`config.mk`:
```
export PLATFORM = ihp-sg13g2
export DESIGN_NAME = seg_scan_controller_flat
export DESIGN_NICKNAME = d
export VERILOG_FILES = /design/src/rtl/seg_pkg.sv /design/src/rtl/seg_scan_controller_if.sv /design/src/rtl/seg_scan_controller_bcd_decode.sv /design/src/rtl/seg_scan_controller.sv /design/src/flat_wrapper.sv
export SDC_FILE = /design/constraint.sdc
export NUM_CORES = 1
export LEC_CHECK = 0
export CAP_MARGIN = 20
export CORE_MARGIN = 22
export CORE_UTILIZATION = 55
export CTS_BUF_LIST = sg13g2_buf_16
export DETAILED_ROUTE_END_ITERATION = 8
export DONT_BUFFER_PORTS = 1
export GPL_TIMING_DRIVEN = 0
export HOLD_SLACK_MARGIN = 0.12
export PLACE_DENSITY_LB_ADDON = 0.3
export SETUP_SLACK_MARGIN = 0.1
export SLEW_MARGIN = 20
export SYNTH_ARGS = -nofsm -noshare
export SYNTH_HDL_FRONTEND = slang
export SYNTH_SLANG_ARGS = --single-unit
```
`constraint.sdc`:
```
create_clock -name CLK -period 1.1 [get_ports CLK]
set_input_delay 0.11 -clock CLK [delete_from_list [all_inputs] [get_ports CLK]]
set_output_delay 0.11 -clock CLK [all_outputs]
set_load 0.01 [all_outputs]
```
`src/rtl/seg_pkg.sv`:
```
// Shared constants for the 7-segment scan controller: digit count, BCD width,
// scan FSM state codes and the 0..9 segment pattern table ({g,f,e,d,c,b,a}).
package seg_pkg;

  localparam int NUM_DIGITS = 8;
  localparam int BCD_W      = 4;

  localparam logic [0:0] ST_BLANK = 1'b0;
  localparam logic [0:0] ST_DRIVE = 1'b1;

  // Entry [n] is the active-high segment pattern for decimal digit n.
  localparam logic [9:0][6:0] SEG_TABLE = {
    7'h6F, 7'h7F, 7'h07, 7'h7D, 7'h6D,
    7'h66, 7'h4F, 7'h5B, 7'h06, 7'h3F
  };

  function automatic logic [6:0] seg_lookup(input logic [BCD_W-1:0] code);
    logic [6:0] pat;
    pat = 7'h00;
    if (code <= 4'd9) pat = SEG_TABLE[code];
    return pat;
  endfunction

endpackage

```
`src/rtl/seg_scan_controller_if.sv`:
```
// Key-entry and display-pin bundle between the keypad path, the scan
// controller and the display; master drives keys, slave is the controller.
interface seg_scan_controller_if;
  import seg_pkg::*;

  logic                  key_valid;
  logic [BCD_W-1:0]      key_code;
  logic                  clear;
  logic [NUM_DIGITS-1:0] com;
  logic [6:0]            seg;
  logic [3:0]            entry_cnt;
  logic                  full;
  logic                  overflow;

  modport master (
    output key_valid, key_code, clear,
    input  com, seg, entry_cnt, full, overflow
  );

  modport slave (
    input  key_valid, key_code, clear,
    output com, seg, entry_cnt, full, overflow
  );

endinterface

```
`src/rtl/seg_scan_controller_bcd_decode.sv`:
```
// Combinational BCD to 7-segment decoder; codes above 9 produce a blank digit.
module seg_bcd_decode
  import seg_pkg::*;
(
  input  logic [BCD_W-1:0] bcd,
  output logic [6:0]       seg
);

  always_comb begin
    seg = seg_lookup(bcd);
  end

endmodule

```
`src/rtl/seg_scan_controller.sv`:
```
// 8-digit BCD entry buffer plus blank/drive time-multiplexed display scan.
// Optional build macro LEADING_ZERO_BLANK_EN suppresses unentered leading digits.
//
// state    | meaning
// ---------+-----------------------------------------------------------
// ST_BLANK | slot start, all commons off while segment lines settle
// ST_DRIVE | common scan_idx on, segments show digit latched at slot start
module seg_scan_controller
  import seg_pkg::*;
#(
  parameter int SLOT_CYCLES  = 1000,
  parameter int BLANK_CYCLES = 16
) (
  input  logic                  CLK,
  input  logic                  RST,
  seg_scan_controller_if.slave  bus
);

  localparam int              CW         = $clog2(SLOT_CYCLES);
  localparam logic [CW-1:0]   SLOT_LAST  = CW'(SLOT_CYCLES - 1);
  localparam logic [CW-1:0]   BLANK_LAST = CW'(BLANK_CYCLES - 1);

  logic [0:0]                       state_q, state_d;
  logic [CW-1:0]                    slot_cnt_q, slot_cnt_d;
  logic [2:0]                       scan_idx_q, scan_idx_d;
  logic [BCD_W-1:0]                 cur_digit_q, cur_digit_d;
  logic [NUM_DIGITS-1:0][BCD_W-1:0] digit_buf_q, digit_buf_d;
  logic [3:0]                       entry_cnt_q, entry_cnt_d;
  logic [NUM_DIGITS-1:0]            com_q, com_d;
  logic [6:0]                       seg_q, seg_d;
  logic                             overflow_q, overflow_d;

  logic [6:0] dec_seg;
  logic       full_w;
  logic       key_ok;
  logic       lz_blank;
  logic       drive_en;

  seg_bcd_decode u_decode (
    .bcd (cur_digit_q),
    .seg (dec_seg)
  );

  assign full_w = (entry_cnt_q == 4'(NUM_DIGITS));
  assign key_ok = bus.key_valid && (bus.key_code <= 4'd9);

  always_comb begin
    state_d     = state_q;
    slot_cnt_d  = (slot_cnt_q == SLOT_LAST) ? '0 : slot_cnt_q + 1'b1;
    scan_idx_d  = scan_idx_q;
    cur_digit_d = cur_digit_q;
    if (state_q == ST_BLANK) begin
      // Digit is captured once per slot so buffer writes never tear a DRIVE window.
      if (slot_cnt_q == BLANK_LAST) begin
        state_d     = ST_DRIVE;
        cur_digit_d = digit_buf_q[scan_idx_q];
      end
    end else begin
      if (slot_cnt_q == SLOT_LAST) begin
        state_d    = ST_BLANK;
        scan_idx_d = scan_idx_q + 3'd1;
      end
    end
  end

  always_comb begin
`ifdef LEADING_ZERO_BLANK_EN
    if (entry_cnt_q == 4'd0) lz_blank = (scan_idx_q != 3'd0);
    else                     lz_blank = ({1'b0, scan_idx_q} >= entry_cnt_q);
`else
    lz_blank = 1'b0;
`endif
    drive_en = (state_q == ST_DRIVE) && !lz_blank;
    com_d    = drive_en ? (NUM_DIGITS'(1) << scan_idx_q) : '0;
    seg_d    = drive_en ? dec_seg : 7'h00;
  end

  always_comb begin
    digit_buf_d = digit_buf_q;
    entry_cnt_d = entry_cnt_q;
    overflow_d  = 1'b0;
    // Clear takes priority and silently drops a coincident key.
    if (bus.clear) begin
      digit_buf_d = '0;
      entry_cnt_d = 4'd0;
    end else if (key_ok) begin
      if (full_w) begin
        overflow_d = 1'b1;
      end else begin
        digit_buf_d = {digit_buf_q[NUM_DIGITS-2:0], bus.key_code};
        entry_cnt_d = entry_cnt_q + 4'd1;
      end
    end
  end

  always_ff @(posedge CLK) begin
    if (RST) begin
      state_q     <= ST_BLANK;
      slot_cnt_q  <= '0;
      scan_idx_q  <= 3'd0;
      cur_digit_q <= '0;
      digit_buf_q <= '0;
      entry_cnt_q <= 4'd0;
      com_q       <= '0;
      seg_q       <= 7'h00;
      overflow_q  <= 1'b0;
    end else begin
      state_q     <= state_d;
      slot_cnt_q  <= slot_cnt_d;
      scan_idx_q  <= scan_idx_d;
      cur_digit_q <= cur_digit_d;
      digit_buf_q <= digit_buf_d;
      entry_cnt_q <= entry_cnt_d;
      com_q       <= com_d;
      seg_q       <= seg_d;
      overflow_q  <= overflow_d;
    end
  end

  assign bus.com       = com_q;
  assign bus.seg       = seg_q;
  assign bus.entry_cnt = entry_cnt_q;
  assign bus.full      = full_w;
  assign bus.overflow  = overflow_q;

endmodule

```
`src/flat_wrapper.sv`:
```
// flat-port wrapper written by rule: the top's interface ports become plain ports
module seg_scan_controller_flat import seg_pkg::*;
#(
  parameter int SLOT_CYCLES  = 1000,
  parameter int BLANK_CYCLES = 16
)
  (CLK, RST, bus_key_valid, bus_key_code, bus_clear, bus_com, bus_seg, bus_entry_cnt, bus_full, bus_overflow);
  seg_scan_controller_if bus_i ();
  input  logic CLK;
  input  logic RST;
  input wire logic [$bits(bus_i.key_valid)-1:0] bus_key_valid;
  input wire logic [$bits(bus_i.key_code)-1:0] bus_key_code;
  input wire logic [$bits(bus_i.clear)-1:0] bus_clear;
  output wire logic [$bits(bus_i.com)-1:0] bus_com;
  output wire logic [$bits(bus_i.seg)-1:0] bus_seg;
  output wire logic [$bits(bus_i.entry_cnt)-1:0] bus_entry_cnt;
  output wire logic [$bits(bus_i.full)-1:0] bus_full;
  output wire logic [$bits(bus_i.overflow)-1:0] bus_overflow;
  assign bus_i.key_valid = bus_key_valid;
  assign bus_i.key_code = bus_key_code;
  assign bus_i.clear = bus_clear;
  assign bus_com = bus_i.com;
  assign bus_seg = bus_i.seg;
  assign bus_entry_cnt = bus_i.entry_cnt;
  assign bus_full = bus_i.full;
  assign bus_overflow = bus_i.overflow;
  seg_scan_controller #(.SLOT_CYCLES(SLOT_CYCLES), .BLANK_CYCLES(BLANK_CYCLES)) u_core (.CLK(CLK), .RST(RST), .bus(bus_i));
endmodule
```
`ihp-sg13g2_excerpts/config.mk`:
```
# Excerpt of ihp-sg13g2/config.mk
# The design's config.mk overrides what is set with ?=.
export DONT_USE_CELLS += \
sg13g2_lgcp_1 \
sg13g2_sighold \
sg13g2_slgcp_1 \
sg13g2_dfrbp_2
export CORE_MARGIN ?= 17.5
export PLACE_DENSITY ?= 0.65
export MIN_ROUTING_LAYER    ?= Metal2
export MAX_ROUTING_LAYER    ?= Metal5
```
`ihp-sg13g2_excerpts/tech.lef`:
```
# Excerpt of ihp-sg13g2/lef/sg13g2_tech.lef
LAYER Metal1
  TYPE ROUTING ;
  DIRECTION HORIZONTAL ;
  PITCH 0.42 ;
  WIDTH 0.16 ;
END Metal1
LAYER Metal2
  TYPE ROUTING ;
  DIRECTION VERTICAL ;
  PITCH 0.48 ;
  WIDTH 0.20 ;
END Metal2
LAYER Metal3
  TYPE ROUTING ;
  DIRECTION HORIZONTAL ;
  PITCH 0.42 ;
  WIDTH 0.20 ;
END Metal3
LAYER Metal4
  TYPE ROUTING ;
  DIRECTION VERTICAL ;
  PITCH 0.48 ;
  WIDTH 0.20 ;
END Metal4
LAYER Metal5
  TYPE ROUTING ;
  DIRECTION HORIZONTAL ;
  PITCH 0.42 ;
  WIDTH 0.20 ;
END Metal5
# Excerpt of ihp-sg13g2/lef/sg13g2_stdcell.lef
SITE CoreSite
  CLASS CORE ;
  SIZE 0.48 BY 3.78 ;
END CoreSite
```
`ihp-sg13g2_excerpts/setRC.tcl`:
```
# Excerpt of ihp-sg13g2/setRC.tcl
# Resistance in kohm and capacitance in pF, per um of wire. Final timing uses extracted values instead.
set_layer_rc -layer Metal2 -resistance 2.53519E-03 -capacitance 1.69121E-04
set_layer_rc -layer Metal3 -resistance 1.54329E-03 -capacitance 1.82832E-04
set_layer_rc -layer Metal4 -resistance 6.31424E-04 -capacitance 1.66454E-04
set_layer_rc -layer Metal5 -resistance 6.84051E-04 -capacitance 8.57431E-05
set_wire_rc -signal -resistance 2.07259E-03 -capacitance 1.73072E-04
set_wire_rc -clock -resistance 2.48603E-03 -capacitance 1.44812E-04
```
`ihp-sg13g2_excerpts/cells.lib`:
```
/* Parts of the Liberty data used for synthesis and timing (excerpt, values as in the source). It
   holds, for a selection of cell families, the type with the most instances after synthesis (run
   1). It also covers part of the worst setup path after layout (run 1). Some of that path's arcs
   have their delay table, with only the index points near the path's slews and loads. Everything
   else is left out. */
/* ihp-sg13g2/lib/sg13g2_stdcell_typ_1p20V_25C.lib */
library (sg13g2_stdcell_typ_1p20V_25C) {
  delay_model : table_lookup;
  capacitive_load_unit (1,pf);
  leakage_power_unit : "1pW";
  time_unit : "1ns";
  voltage_unit : "1V";
  nom_temperature : 25;
  nom_voltage : 1.2;
  operating_conditions (sg13g2_stdcell_typ_1p20V_25C) {
    process : 1;
    temperature : 25;
    voltage : 1.2;
  }
  lu_table_template (TIMING_DELAY_7x7ds1) {
    variable_1 : input_net_transition;
    variable_2 : total_output_net_capacitance;
  }
  cell (sg13g2_a21oi_1) {
    area : 9.072;
    cell_leakage_power : 114.477;
    pin (Y) {
      direction : "output";
      function : "!((A1*A2)+B1)";
    }
    pin (A1) {
      direction : "input";
      capacitance : 0.00301392;
      rise_capacitance : 0.00298592;
      fall_capacitance : 0.00304192;
    }
    pin (A2) {
      direction : "input";
      capacitance : 0.00304949;
      rise_capacitance : 0.00309582;
      fall_capacitance : 0.00300316;
    }
    pin (B1) {
      direction : "input";
      capacitance : 0.00287829;
      rise_capacitance : 0.0029488;
      fall_capacitance : 0.00280779;
    }
  }
  cell (sg13g2_a21oi_2) {
    area : 14.5152;
    pin (Y) {
      direction : "output";
      function : "!((A1*A2)+B1)";
      timing () {
        related_pin : "A1";
        timing_sense : negative_unate;
        timing_type : combinational;
        cell_rise (TIMING_DELAY_7x7ds1) {
          index_1 ("0.0186, 0.0966, 0.174");
          index_2 ("0.001, 0.0468");
          values ( \
            "0.0426892, 0.17852", \
            "0.0672979, 0.210893", \
            "0.0802396, 0.238021" \
          );
        }
      }
    }
    pin (A1) {
      direction : "input";
      capacitance : 0.00581304;
      rise_capacitance : 0.00575811;
      fall_capacitance : 0.00586796;
    }
    pin (A2) {
      direction : "input";
      capacitance : 0.00608028;
      rise_capacitance : 0.00617136;
      fall_capacitance : 0.0059892;
    }
    pin (B1) {
      direction : "input";
      capacitance : 0.00564011;
      rise_capacitance : 0.00578165;
      fall_capacitance : 0.00549856;
    }
  }
  cell (sg13g2_buf_8) {
    area : 23.5872;
    pin (X) {
      direction : "output";
      function : "A";
      timing () {
        related_pin : "A";
        timing_sense : positive_unate;
        timing_type : combinational;
        cell_fall (TIMING_DELAY_7x7ds1) {
          index_1 ("0.0186, 0.0966");
          index_2 ("0.001, 0.1872");
          values ( \
            "0.0630408, 0.128584", \
            "0.100198, 0.166951" \
          );
        }
      }
    }
    pin (A) {
      direction : "input";
      capacitance : 0.00856578;
      rise_capacitance : 0.00870885;
      fall_capacitance : 0.00842272;
    }
  }
  cell (sg13g2_dfrbpq_1) {
    area : 48.9888;
    cell_leakage_power : 510.516;
    pin (Q) {
      direction : "output";
      function : "IQ";
    }
    pin (CLK) {
      direction : "input";
      capacitance : 0.00276968;
      rise_capacitance : 0.00296935;
      fall_capacitance : 0.00253673;
    }
    pin (D) {
      direction : "input";
      capacitance : 0.00141962;
      rise_capacitance : 0.00140953;
      fall_capacitance : 0.00142972;
    }
    pin (RESET_B) {
      direction : "input";
      capacitance : 0.00508666;
      rise_capacitance : 0.00509659;
      fall_capacitance : 0.00507838;
    }
    ff (IQ,IQN) {
      clear : "RESET_B'";
      clocked_on : "CLK";
      next_state : "D";
    }
  }
  cell (sg13g2_dfrbpq_2) {
    area : 50.8032;
    pin (Q) {
      direction : "output";
      function : "IQ";
      timing () {
        related_pin : "CLK";
        timing_sense : non_unate;
        timing_type : rising_edge;
        cell_rise (TIMING_DELAY_7x7ds1) {
          index_1 ("0.0186, 0.0966");
          index_2 ("0.001, 0.0468");
          values ( \
            "0.167479, 0.239245", \
            "0.205028, 0.276785" \
          );
        }
      }
    }
    pin (CLK) {
      direction : "input";
      capacitance : 0.00277906;
      rise_capacitance : 0.00297907;
      fall_capacitance : 0.00254571;
    }
    pin (D) {
      direction : "input";
      capacitance : 0.00142328;
      rise_capacitance : 0.00141333;
      fall_capacitance : 0.00143324;
    }
    pin (RESET_B) {
      direction : "input";
      capacitance : 0.00513072;
      rise_capacitance : 0.00514108;
      fall_capacitance : 0.00512209;
    }
    ff (IQ,IQN) {
      clear : "RESET_B'";
      clocked_on : "CLK";
      next_state : "D";
    }
  }
  cell (sg13g2_nand2_1) {
    area : 7.2576;
    cell_leakage_power : 81.2456;
    pin (Y) {
      direction : "output";
      function : "!(A*B)";
    }
    pin (A) {
      direction : "input";
      capacitance : 0.00288593;
      rise_capacitance : 0.00292764;
      fall_capacitance : 0.00284422;
    }
    pin (B) {
      direction : "input";
      capacitance : 0.00297812;
      rise_capacitance : 0.00309603;
      fall_capacitance : 0.0028602;
    }
  }
  cell (sg13g2_nand2b_2) {
    area : 14.5152;
    pin (Y) {
      direction : "output";
      function : "!(!A_N*B)";
      timing () {
        related_pin : "A_N";
        timing_sense : positive_unate;
        timing_type : combinational;
        cell_fall (TIMING_DELAY_7x7ds1) {
          index_1 ("0.0186, 0.0966");
          index_2 ("0.001, 0.0468, 0.078");
          values ( \
            "0.0842136, 0.188233, 0.254974", \
            "0.122387, 0.226631, 0.293458" \
          );
        }
      }
    }
    pin (A_N) {
      direction : "input";
      capacitance : 0.00219968;
      rise_capacitance : 0.00223209;
      fall_capacitance : 0.00216728;
    }
    pin (B) {
      direction : "input";
      capacitance : 0.00561566;
      rise_capacitance : 0.00570838;
      fall_capacitance : 0.00552294;
    }
  }
  cell (sg13g2_nor2b_2) {
    area : 12.7008;
    pin (Y) {
      direction : "output";
      function : "!(A+!B_N)";
      timing () {
        related_pin : "B_N";
        timing_sense : positive_unate;
        timing_type : combinational;
        cell_rise (TIMING_DELAY_7x7ds1) {
          index_1 ("0.0186, 0.0966, 0.174");
          index_2 ("0.001, 0.0468");
          values ( \
            "0.0785573, 0.213982", \
            "0.116584, 0.252127", \
            "0.14183, 0.278166" \
          );
        }
      }
    }
    pin (A) {
      direction : "input";
      capacitance : 0.00567165;
      rise_capacitance : 0.00582798;
      fall_capacitance : 0.00551533;
    }
    pin (B_N) {
      direction : "input";
      capacitance : 0.00268047;
      rise_capacitance : 0.00272502;
      fall_capacitance : 0.00263592;
    }
  }
}
```
* Word level (Yosys, flattened, before mapping)
Memory sizes are Yosys's and may differ from the RTL's. A register that Yosys moved wholly into a read port is not among the register bits.
Index checks and enable logic that the tools add are counted.
** Operators by class
- $lt $le $gt $ge :: 3
- Shift-type cells :: 1
- Bitwise operators :: 4
- Add/subtract/negate cells :: 3
- Reduce and logical (&&, ||, !) cells :: 9
- Multiplexer cells :: 6
- Equality and inequality tests :: 3
** Operators by type and width (number)
- $bmux W4 S3 :: 1
- $add A10 B1 Y10 const B :: 1
- $eq A10 B10 Y1 const B :: 1
- $eq A10 B4 Y1 const B :: 1
- $le A4 B4 Y1 const B :: 2
- $shl A1 B3 Y8 const A :: 1
- $reduce_and A2 Y1 :: 3
- $reduce_or A2 Y1 :: 3
- $reduce_or A3 Y1 :: 2
- $add A4 B1 Y4 const B :: 1
- $eq A4 B4 Y1 const B :: 1
- $lt A3 B4 Y1 const B :: 1
- $mux W1 :: 4
- $mux W4 :: 1
- $not A1 Y1 :: 4
- $add A3 B1 Y3 const B :: 1
- $logic_and A1 B1 Y1 :: 1
** Word-level totals
- Output and inout port bits :: 21
- Memories kept :: 1
- Logic and storage cells :: 45
- Memory bits (read-only) :: 112
- Register bits after elaboration :: 63
** Memory list
- (name not given) :: words 16, bits a word 7, read ports 1, clocked after Yosys merged registers in 1, write ports 0, RTL line seg_pkg.sv:20 : if (code <= 4'd9) pat = SEG_TABLE[code];

* Depth between registers and ports, before layout
Gate-level depths: netlist (run 1).
- Depth in word-level cells :: 4
- Gate-level depth with buffers :: 6

* Hierarchy
A second synthesis (run 1) with hierarchy kept.
** Second synthesis, totals
- Cell total of the unflattened synthesis :: 333
- Area total of the unflattened synthesis :: 6185.3 µm²
** By module, submodules not included
- seg_scan_controller :: cells an instance 310, times used 1, sequential area each 3429.2 µm², area each 5973.0 µm²
- seg_bcd_decode :: cells an instance 23, times used 1, sequential area each 0.0 µm², area each 212.2 µm²

* Least setup slack after synthesis (run 1)
OpenSTA, ideal clock, no wires.
- Path type :: register to register
- Start point :: register u_core.entry_cnt_q[0], in the netlist u_core.bus.entry_cnt[0]
- End point :: register u_core.digit_buf_q[24] (netlist bit)
- Library setup time :: 0.126 ns
- Setup slack :: 0.101 ns
- Path buffers :: 2
- Arrival time :: 0.873 ns
- Cell stages (with the launch flop) :: 7
- Cell sequence :: dfrbpq_1 > nor2_1 > a221oi_1 > buf_2 > buf_8 > nand2b_1 > a21oi_1
** On the way
- Longest elaborated chain between the ends :: 3
** RTL lines
- start: declaration :: RTL line seg_scan_controller.sv:28 : logic [3:0] entry_cnt_q, entry_cnt_d;
- start signal: assignment :: RTL line seg_scan_controller.sv:113 : entry_cnt_q <= entry_cnt_d;
- $eq A4 B4 Y1 :: RTL line seg_scan_controller.sv:44 : assign full_w = (entry_cnt_q == 4'(NUM_DIGITS));
- $not A1 Y1 (no line)
- $reduce_and A2 Y1 (no line)
- end signal: assignment :: RTL line seg_scan_controller.sv:112 : digit_buf_q <= digit_buf_d;
- end: declaration :: RTL line seg_scan_controller.sv:27 : logic [NUM_DIGITS-1:0][BCD_W-1:0] digit_buf_q, digit_buf_d;
Every way passes these cells.
A chain may end at the register's enable or synchronous reset.

* Final worst setup path (run 1)
- Start point :: register u_core.entry_cnt_q[3], in the netlist u_core.bus.entry_cnt[3]
- End point :: register u_core.digit_buf_q[28] (netlist bit)
Same word-level chain as after synthesis.

* Cells and area after synthesis (run 1), for the excerpt's cell types
** Instances and area
- dfrbpq_1 :: number 70, area 3429.2 µm²
- a21oi_1 :: number 46, area 417.3 µm²
- nand2_1 :: number 38, area 275.8 µm²
- buf_8 :: number 6, area 141.5 µm²
- types not in the excerpt (25) :: number 182, area 1937.7 µm²
- total :: number 342, area 6201.6 µm²

* Cell delays on the worst setup path of the routed design (run 1)
Extracted parasitics: loads include the wires, and delays are computed at the effective capacitance, not at the whole load.
** Launch
- Path type :: register to register
- Clock arrival at the launching flip-flop :: 0.2056 ns
** Arc by arc
- dfrbpq_2 :: pins CLK to Q, transitions rise to rise, input wire delay 0.0000 ns, slew at the input 0.0231 ns, fanout 3, output load 0.0289 pF, arc delay 0.2131 ns, output arrival 0.4188 ns
- nor2b_2 :: pins B_N to Y, transitions rise to rise, input wire delay 0.0004 ns, slew at the input 0.0698 ns, fanout 2, output load 0.0119 pF, arc delay 0.1358 ns, output arrival 0.5550 ns
- a221oi_1 :: pins A1 to Y, transitions rise to fall, input wire delay 0.0002 ns, slew at the input 0.0710 ns, fanout 2, output load 0.0068 pF, arc delay 0.1027 ns, output arrival 0.6579 ns
- buf_2 :: pins A to X, transitions fall to fall, input wire delay 0.0001 ns, slew at the input 0.0912 ns, fanout 2, output load 0.0129 pF, arc delay 0.1111 ns, output arrival 0.7690 ns
- buf_8 :: pins A to X, transitions fall to fall, input wire delay 0.0002 ns, slew at the input 0.0338 ns, fanout 6, output load 0.0634 pF, arc delay 0.0921 ns, output arrival 0.8612 ns
- buf_16 :: pins A to X, transitions fall to fall, input wire delay 0.0005 ns, slew at the input 0.0382 ns, fanout 2, output load 0.0277 pF, arc delay 0.0771 ns, output arrival 0.9388 ns
- buf_16 :: pins A to X, transitions fall to fall, input wire delay 0.0007 ns, slew at the input 0.0217 ns, fanout 8, output load 0.0560 pF, arc delay 0.0742 ns, output arrival 1.0137 ns
- nand2b_2 :: pins A_N to Y, transitions fall to fall, input wire delay 0.0004 ns, slew at the input 0.0258 ns, fanout 1, output load 0.0146 pF, arc delay 0.1186 ns, output arrival 1.1327 ns
- a21oi_2 :: pins A1 to Y, transitions fall to rise, input wire delay 0.0003 ns, slew at the input 0.0599 ns, fanout 1, output load 0.0100 pF, arc delay 0.0831 ns, output arrival 1.2162 ns
** End of the path
- Arrival time :: 1.2164 ns
- Data required time :: 1.1800 ns
- Setup slack :: -0.0364 ns

==> run metrics, run 1 <==
status finished with violations; failing checks fanout limit, setup timing; number of global-route vias before repair 2737; Metal4 Track Usage GR 0.00524; clk slew on worst S/H paths 0.02 ns; Final Slew Violations 0; normalized max-slew margin 0.904; Placer Congestion 0.502; power per standard cell area 818 nW/um^2; Top delay family on crit path buffers and inverters; clock buffer depth 2; CORE AREA 10800 um^2; Final WS setup -0.0364 ns; P&R area growth vs syn 35.8%; CTS tree built; HPWL Detailed 7540 um; grt ovf 0; minimum clock period 1.14 ns; critical path's most frequent cell buf_16; Period Utilization, post-route 1.03; ANT nets after route 0; Avg Cell Area, Syn 18.1 um^2; port bufs 0; clock share of power 0.456; Hold/Removal Path Class in2reg; critical path peak fanout 8; WP buf/inv 4; commonest cells after routing, fill and taps aside tiehi, dfrbpq_1, nand2b_1, a21oi_1, buf_1; Die Area 22600 um^2; max cap viols 0; Achievable Freq 880 MHz; Die Height 150 um; worst path required time 1.18 ns; max-fanout violation count 1; share of layout cells above drive strength 1 0.198; wire per inst 25.3 um; drt via density 5.93; tap cells 0; initial antenna violation count 0; layout net count 480; largest net degree at the start of global routing 17; Total GRT Usage 0.0756; internal power 5.87 mW; TritonCTS Buffers 17; Die X 150 um; Crit path arrival time 1.22 ns; grt peak-use layer Metal2; Setup Skew 0.0101 ns; fin util 0.778; largest stage delay on the critical path 0.21 ns; Seq/Total Area, Yosys 0.553; Clock Latency Late Sink 0.21 ns; final setup fails 10; Gate power share 0.039; leak pwr 227 nW; Starting Density 0.573; NetSw 1.02 mW; CP max-delay cell dfrbpq_2; Yosys warning count 1; Seq pwr share 0.506; Post-Syn Instances 342; commonest non-fill, non-tap cell in the layout tiehi; first-pass GRT wire length 18300 um; DR pass1 iterations 4; critical-path cell list nor2b_2 > a221oi_1 > buf_2 > buf_8 > buf_16 > buf_16 > nand2b_2 > a21oi_2; drc violations 0; num rows 27; via count 2844; Tightest Pin Transition 0.241 ns; Filler Cells Inserted 385; overall power 6.89 mW; Metal2 GRT Util 0.213; drt initial violations 258; Fin. Hold Viols 0; top_reg_cell synth dfrbpq_1; H-tree depth 4; VDD IR max 0.0100 V; synth unique cells 29; CP Class reg2reg; CP endpoint kind flop; Ports 29; RSZ-0062 raised after global routing true; diode count 0; flops & latches, synth 70; Total Routed Length 12200 um; mapped cell area 6200 um^2; crit path launch type flop; clk sinks 70; CTS Root Cell buf_16; Metal3 usage 0.0989; Sw Ratio 0.148
-- final cells by class --
| class | instances | area, um^2 | area share |
|---|---|---|---|
| Buffer | 23 | 332 | 0.0394 |
| Clock buffer | 17 | 771 | 0.0916 |
| Clock inverter | 10 | 54.4 | 0.00646 |
| Inverter | 6 | 32.7 | 0.00388 |
| Multi-Input combinational cell | 242 | 2610 | 0.310 |
| Sequential cell | 70 | 3450 | 0.410 |
| Tie cell | 70 | 508 | 0.0603 |
| Timing Repair Buffer | 42 | 653 | 0.0776 |
-- state kept, by name, indices dropped and copies added, names as in the netlist --
name and count:
u_core.bus.entry_cnt 4, u_core.bus.overflow 1, u_core.scan_idx_q 3, u_core.digit_buf_q 32, u_core.bus.com 8, u_core.drive_en 1
u_core.slot_cnt_q 10, u_core.bus.seg 7, u_core.cur_digit_q 4
-- cells in the mapped netlist, types with 7 or more instances --
master / count / area share
a21oi_1: 46 / 0.067
buf_1: 13 / 0.015
dfrbpq_1: 70 / 0.55
nand2_1: 38 / 0.044
nand2b_1: 35 / 0.051
nand3_1: 7 / 0.010
nor2_1: 29 / 0.034
nor2b_1: 8 / 0.012
nor3_1: 8 / 0.012
o21ai_1: 12 / 0.018
xor2_1: 9 / 0.021
-- power groups by stage --
stage | combinational [mW] | clock [mW] | sequential (mW)
floorplan | 0.127 | 0 | 3.50
global placement | 0.147 | 0 | 3.51
detailed placement | 0.161 | 0 | 3.51
CTS | 0.242 | 3.16 | 3.48
global route | 0.284 | 3.27 | 3.49
finish | 0.266 | 3.14 | 3.49
-- metal layers --
metal   wire length [um]  up-vias
Metal1                 -     1421
Metal2              6630     1281
Metal3              4470      142
Metal4              1060        0
Metal5                 0        -
-- worst paths after layout --
path / start / to / slack [ns] / cells past startpoint
worst max-delay path: u_core.bus.entry_cnt[3] / u_core.digit_buf_q[28] / -0.04 / 8
worst min-delay path: RST / u_core.slot_cnt_q[7] / 0.14 / 2
worst max register to register: u_core.bus.entry_cnt[3] / u_core.digit_buf_q[28] / -0.04 / 8
worst min register to register: u_core.digit_buf_q[29] / u_core.digit_buf_q[29] / 0.31 / 2
-- kinds of logic (layout without fill, tap and decap cells) --
| group | after synthesis | after routing | synth area share |
|---|---|---|---|
| xor gates and xnor gates | 14 | 14 | 0.0328 |
| AOI/OAI and AO/OA | 61 | 61 | 0.0913 |
| buffers and inverters | 29 | 98 | 0.0500 |
| other | 1 | 70 | 0.00117 |
| and+or+nand+nor | 157 | 157 | 0.223 |
| muxes | 10 | 10 | 0.0486 |
| DFF | 70 | 70 | 0.553 |
-- metrics by stage --
step | worst slack [ns] | setup TNS, ns | instances | hold WS, ns | instance area (um^2)
after floorplan | 0.101 | 0 | 411 | 0.204 | 6700
after global placement | -0.0343 | -0.850 | 411 | 0.219 | 6700
after detailed placement | -0.460 | -14.48 | 431 | 0.223 | 6850
after CTS | -0.0179 | -0.123 | 471 | 0.122 | 8230
after global routing | -0.0761 | -1.26 | 480 | 0.143 | 8420
final | -0.0364 | -0.159 | 480 | 0.145 | 8420
-- timing repair --
action,in CTS,in global routing
hold buffers,8,1
setup buffers,5,9
setup endpoints to repair,47,47
pin swaps,9,13
hold endpoints to repair,18,3
cloned,0,0
resized for setup,62,30
Note: power is estimated with default switching activity, not from simulation.
==> inputs of run 2 (changes only) <==
Settings changed: ABC_AREA set to 1.
==> run 2 against run 1 <==
Compared with the run above:
- the run still ends with fanout limit, setup timing unresolved
- routed wire length increased by 15%
- core utilization increased by 4.7 points
- via count increased by 14%
- sequential power increased by 1%
- sequential share of layout area decreased by 1.5 points
- setup slack got worse by 0.15 ns
- combinational power increased by 37%
- non-clock buffer count increased by 26
- die area decreased by 2.7%
- final area increased by 3.7%
- worst hold slack got worse by 0.072 ns
- clock skew decreased by 0.0043 ns
- critical endpoint is now u_core.digit_buf_q[16]
- largest cell class unchanged
- highest routed layer is now Metal5
==> run metrics, run 2 <==
Setup Skew 0.00579 ns (was 0.0101 ns); Period Utilization, post-route 1.17 (was 1.03); Die Area 22000 um^2 (was 22600 um^2); H-tree depth 4 (unchanged); final setup fails 35 (was 10); critical path's most frequent cell buf_16 (unchanged); ANT nets after route 0 (unchanged); Placed Instances 455 (was 431); initial antenna violation count 0 (unchanged); fin util 0.825 (was 0.778); setup tns final -4.72 ns (was -0.159 ns); Total GRT Usage 0.0797 (was 0.0756); commonest cells after routing, fill and taps aside tiehi, dfrbpq_1, inv_1 (was tiehi, dfrbpq_1, nand2b_1, a21oi_1, buf_1); Seq/Total Area, Yosys 0.575 (was 0.553); drt via density 5.93 (about the same); Clock Latency Late Sink 0.21 ns (about the same); commonest non-fill, non-tap cell in the layout tiehi (unchanged); largest net degree at the start of global routing 17 (unchanged); diode count 0 (unchanged); DR pass1 iterations 4 (unchanged); post-synthesis mux area share 0 (was 0.0486); fin cells 548 (was 480); clock buffer depth 2 (unchanged); VDD IR max 0.00880 V (was 0.0100 V); Tightest Pin Transition 0.235 ns (was 0.241 ns); critical path peak fanout 8 (unchanged); Hold/Removal Path Class in2reg (unchanged); first-pass GRT wire length 19100 um (was 18300 um); grt ovf 0 (unchanged); TritonCTS Buffers 17 (unchanged); hold slack 0.0725 ns (was 0.145 ns); Metal3 WL 4890 um (was 4470 um); worst path required time 1.17 ns (was 1.18 ns); via count 3250 (was 2844); status finished with violations (unchanged); CP max-delay cell dfrbpq_2 (unchanged); num rows 27 (unchanged); Total Routed Length 13900 um (was 12200 um); Metal4 routed WL 1330 um (was 1060 um); P&R area growth vs syn 46.3% (was 35.8%); Avg Cell Area, Syn 16.0 um^2 (was 18.1 um^2); Synth top area share 0.575 (was 0.553); Final WS setup -0.186 ns (was -0.0364 ns); max FFs per register 32 (unchanged); Crit path arrival time 1.36 ns (was 1.22 ns); largest stage delay on the critical path 0.22 ns (was 0.21 ns); wire per inst 25.4 um (was 25.3 um); failing checks fanout limit, setup timing (unchanged); Placer Congestion 0.484 (was 0.502); top-count cell post-synth dfrbpq_1 (unchanged); Metal2 Wirelength 7700 um (was 6630 um); Ports 29 (unchanged); leak pwr 207 nW (was 227 nW); CTS tree built (unchanged); power per standard cell area 811 nW/um^2 (was 818 nW/um^2); Top reg by flops u_core.digit_buf_q (unchanged); tap cells 0 (unchanged); Filler Cells Inserted 331 (was 385); layout net count 548 (was 480); Fin. Hold Viols 0 (unchanged); CP Class reg2reg (unchanged); port bufs 0 (unchanged); top cells by area, synth dfrbpq_1, a21oi_1, o21ai_1 (was dfrbpq_1, a21oi_1, nand2b_1); flops & latches, synth 70 (unchanged); CTS Root Cell buf_16 (unchanged); Die X 148 um (was 150 um); overall power 7.08 mW (was 6.89 mW); Final Slew Violations 0 (unchanged); synth unique cells 27 (was 29); clk sinks 70 (unchanged); max-fanout violation count 1 (unchanged); crit path launch type flop (unchanged); mapped cell area 5970 um^2 (was 6200 um^2); xor/xnor cell area share of the yosys netlist 0.00486 (was 0.0328); HPWL Detailed 7410 um (was 7540 um); final instance area 8730 um^2 (was 8420 um^2); normalized max-slew margin 0.906 (was 0.904); minimum clock period 1.29 ns (was 1.14 ns); pre-CTS setup slack -0.624 ns (was -0.460 ns); Post-synth top cells dfrbpq_1, a21oi_1, nand2_1 (unchanged); compound-cell area share of the yosys netlist 0.154 (was 0.0913); RSZ-0062 raised after global routing true (unchanged); top cell type by total area after synthesis dfrbpq_1 (unchanged); Post-Syn Instances 373 (was 342); share of layout cells above drive strength 1 0.246 (was 0.198); top_reg_cell synth dfrbpq_1 (unchanged); drt initial violations 267 (was 258); Hold-fix buffers, CTS 6 (was 8); CP endpoint kind flop (unchanged); critical-path cell list inv_2 > nand4_1 > buf_2 > inv_4 > nor2_2 > buf_8 > buf_16 > inv_8 > buf_16 > buf_16 > buf_16 > o21ai_1 > a21oi_1 (was nor2b_2 > a221oi_1 > buf_2 > buf_8 > buf_16 > buf_16 > nand2b_2 > a21oi_2); number of global-route vias before repair 2863 (was 2737); clk slew on worst S/H paths 0.02 ns (about the same); CORE AREA 10600 um^2 (was 10800 um^2); Yosys warning count 1 (unchanged); drc violations 0 (unchanged); Die Height 148 um (was 150 um); largest family of logic cells by synthesized area simple AND/OR/NAND/NOR gates (unchanged); simple logic cell fraction of the synthesized area 0.189 (was 0.223); placed inst area 6560 um^2 (was 6850 um^2); Achievable Freq 777 MHz (was 880 MHz); Starting Density 0.564 (was 0.573); max cap viols 0 (unchanged)
## run 2: report_power, final
part	internal [mW]	switching, mW	total (mW)
Combinational	0.184	0.180	0.364
Clock	2.25	0.919	3.17
Sequential	3.52	0.0251	3.54
Total	5.95	1.12	7.08
## run 2: final cells by class
cell class              instances  area (um^2)  area share
plain buffers                  12          232      0.0266
clock buffers                  17          771      0.0883
clock inverters                10         54.4     0.00623
inverters                      53          352      0.0403
multi-input cells             237         2230       0.256
flip-flops and latches         70         3450       0.395
tie cells                      70          508      0.0582
repair buffers                 79         1130       0.130
## run 2: metal layers
metal / vias up / track usage / share of wire
Metal3: 208 / 0.104 / 0.35
Metal4: 4 / 0.00405 / 0.095
Metal2: 1490 / 0.227 / 0.55
Metal5: - / 0 / 0.0013
Metal1: 1548 / - / -
## run 2: worst max-delay path: cells and delay by family (launching register included)
kind | cells | cell delay, ns
compound gates | 2 | 0.17
simple gates | 2 | 0.15
buf+inv | 9 | 0.61
flops | 1 | 0.22
## run 2: kinds of logic after synthesis
family	Yosys count
flip-flops	70
buffers and inverters	65
AND/OR/NAND/NOR	135
AO/OA/AOI/OAI	100
XOR/XNOR	2
other	1
## run 2: final timing paths
path	start	end	slack, ns	cells after the start
max	u_core.bus.entry_cnt[0]	u_core.digit_buf_q[16]	-0.19	13
min	bus_clear	u_core.digit_buf_q[7]	0.07	3
max reg2reg	u_core.bus.entry_cnt[0]	u_core.digit_buf_q[16]	-0.19	13
min reg2reg	u_core.digit_buf_q[5]	u_core.digit_buf_q[9]	0.31	2
## run 2: timing repair
item | in CTS | in global routing
hold endpoints to repair | 11 | 4
setup buffers | 26 | 34
resized for setup | 64 | 58
setup endpoints to repair | 42 | 46
pin swaps | 23 | 36
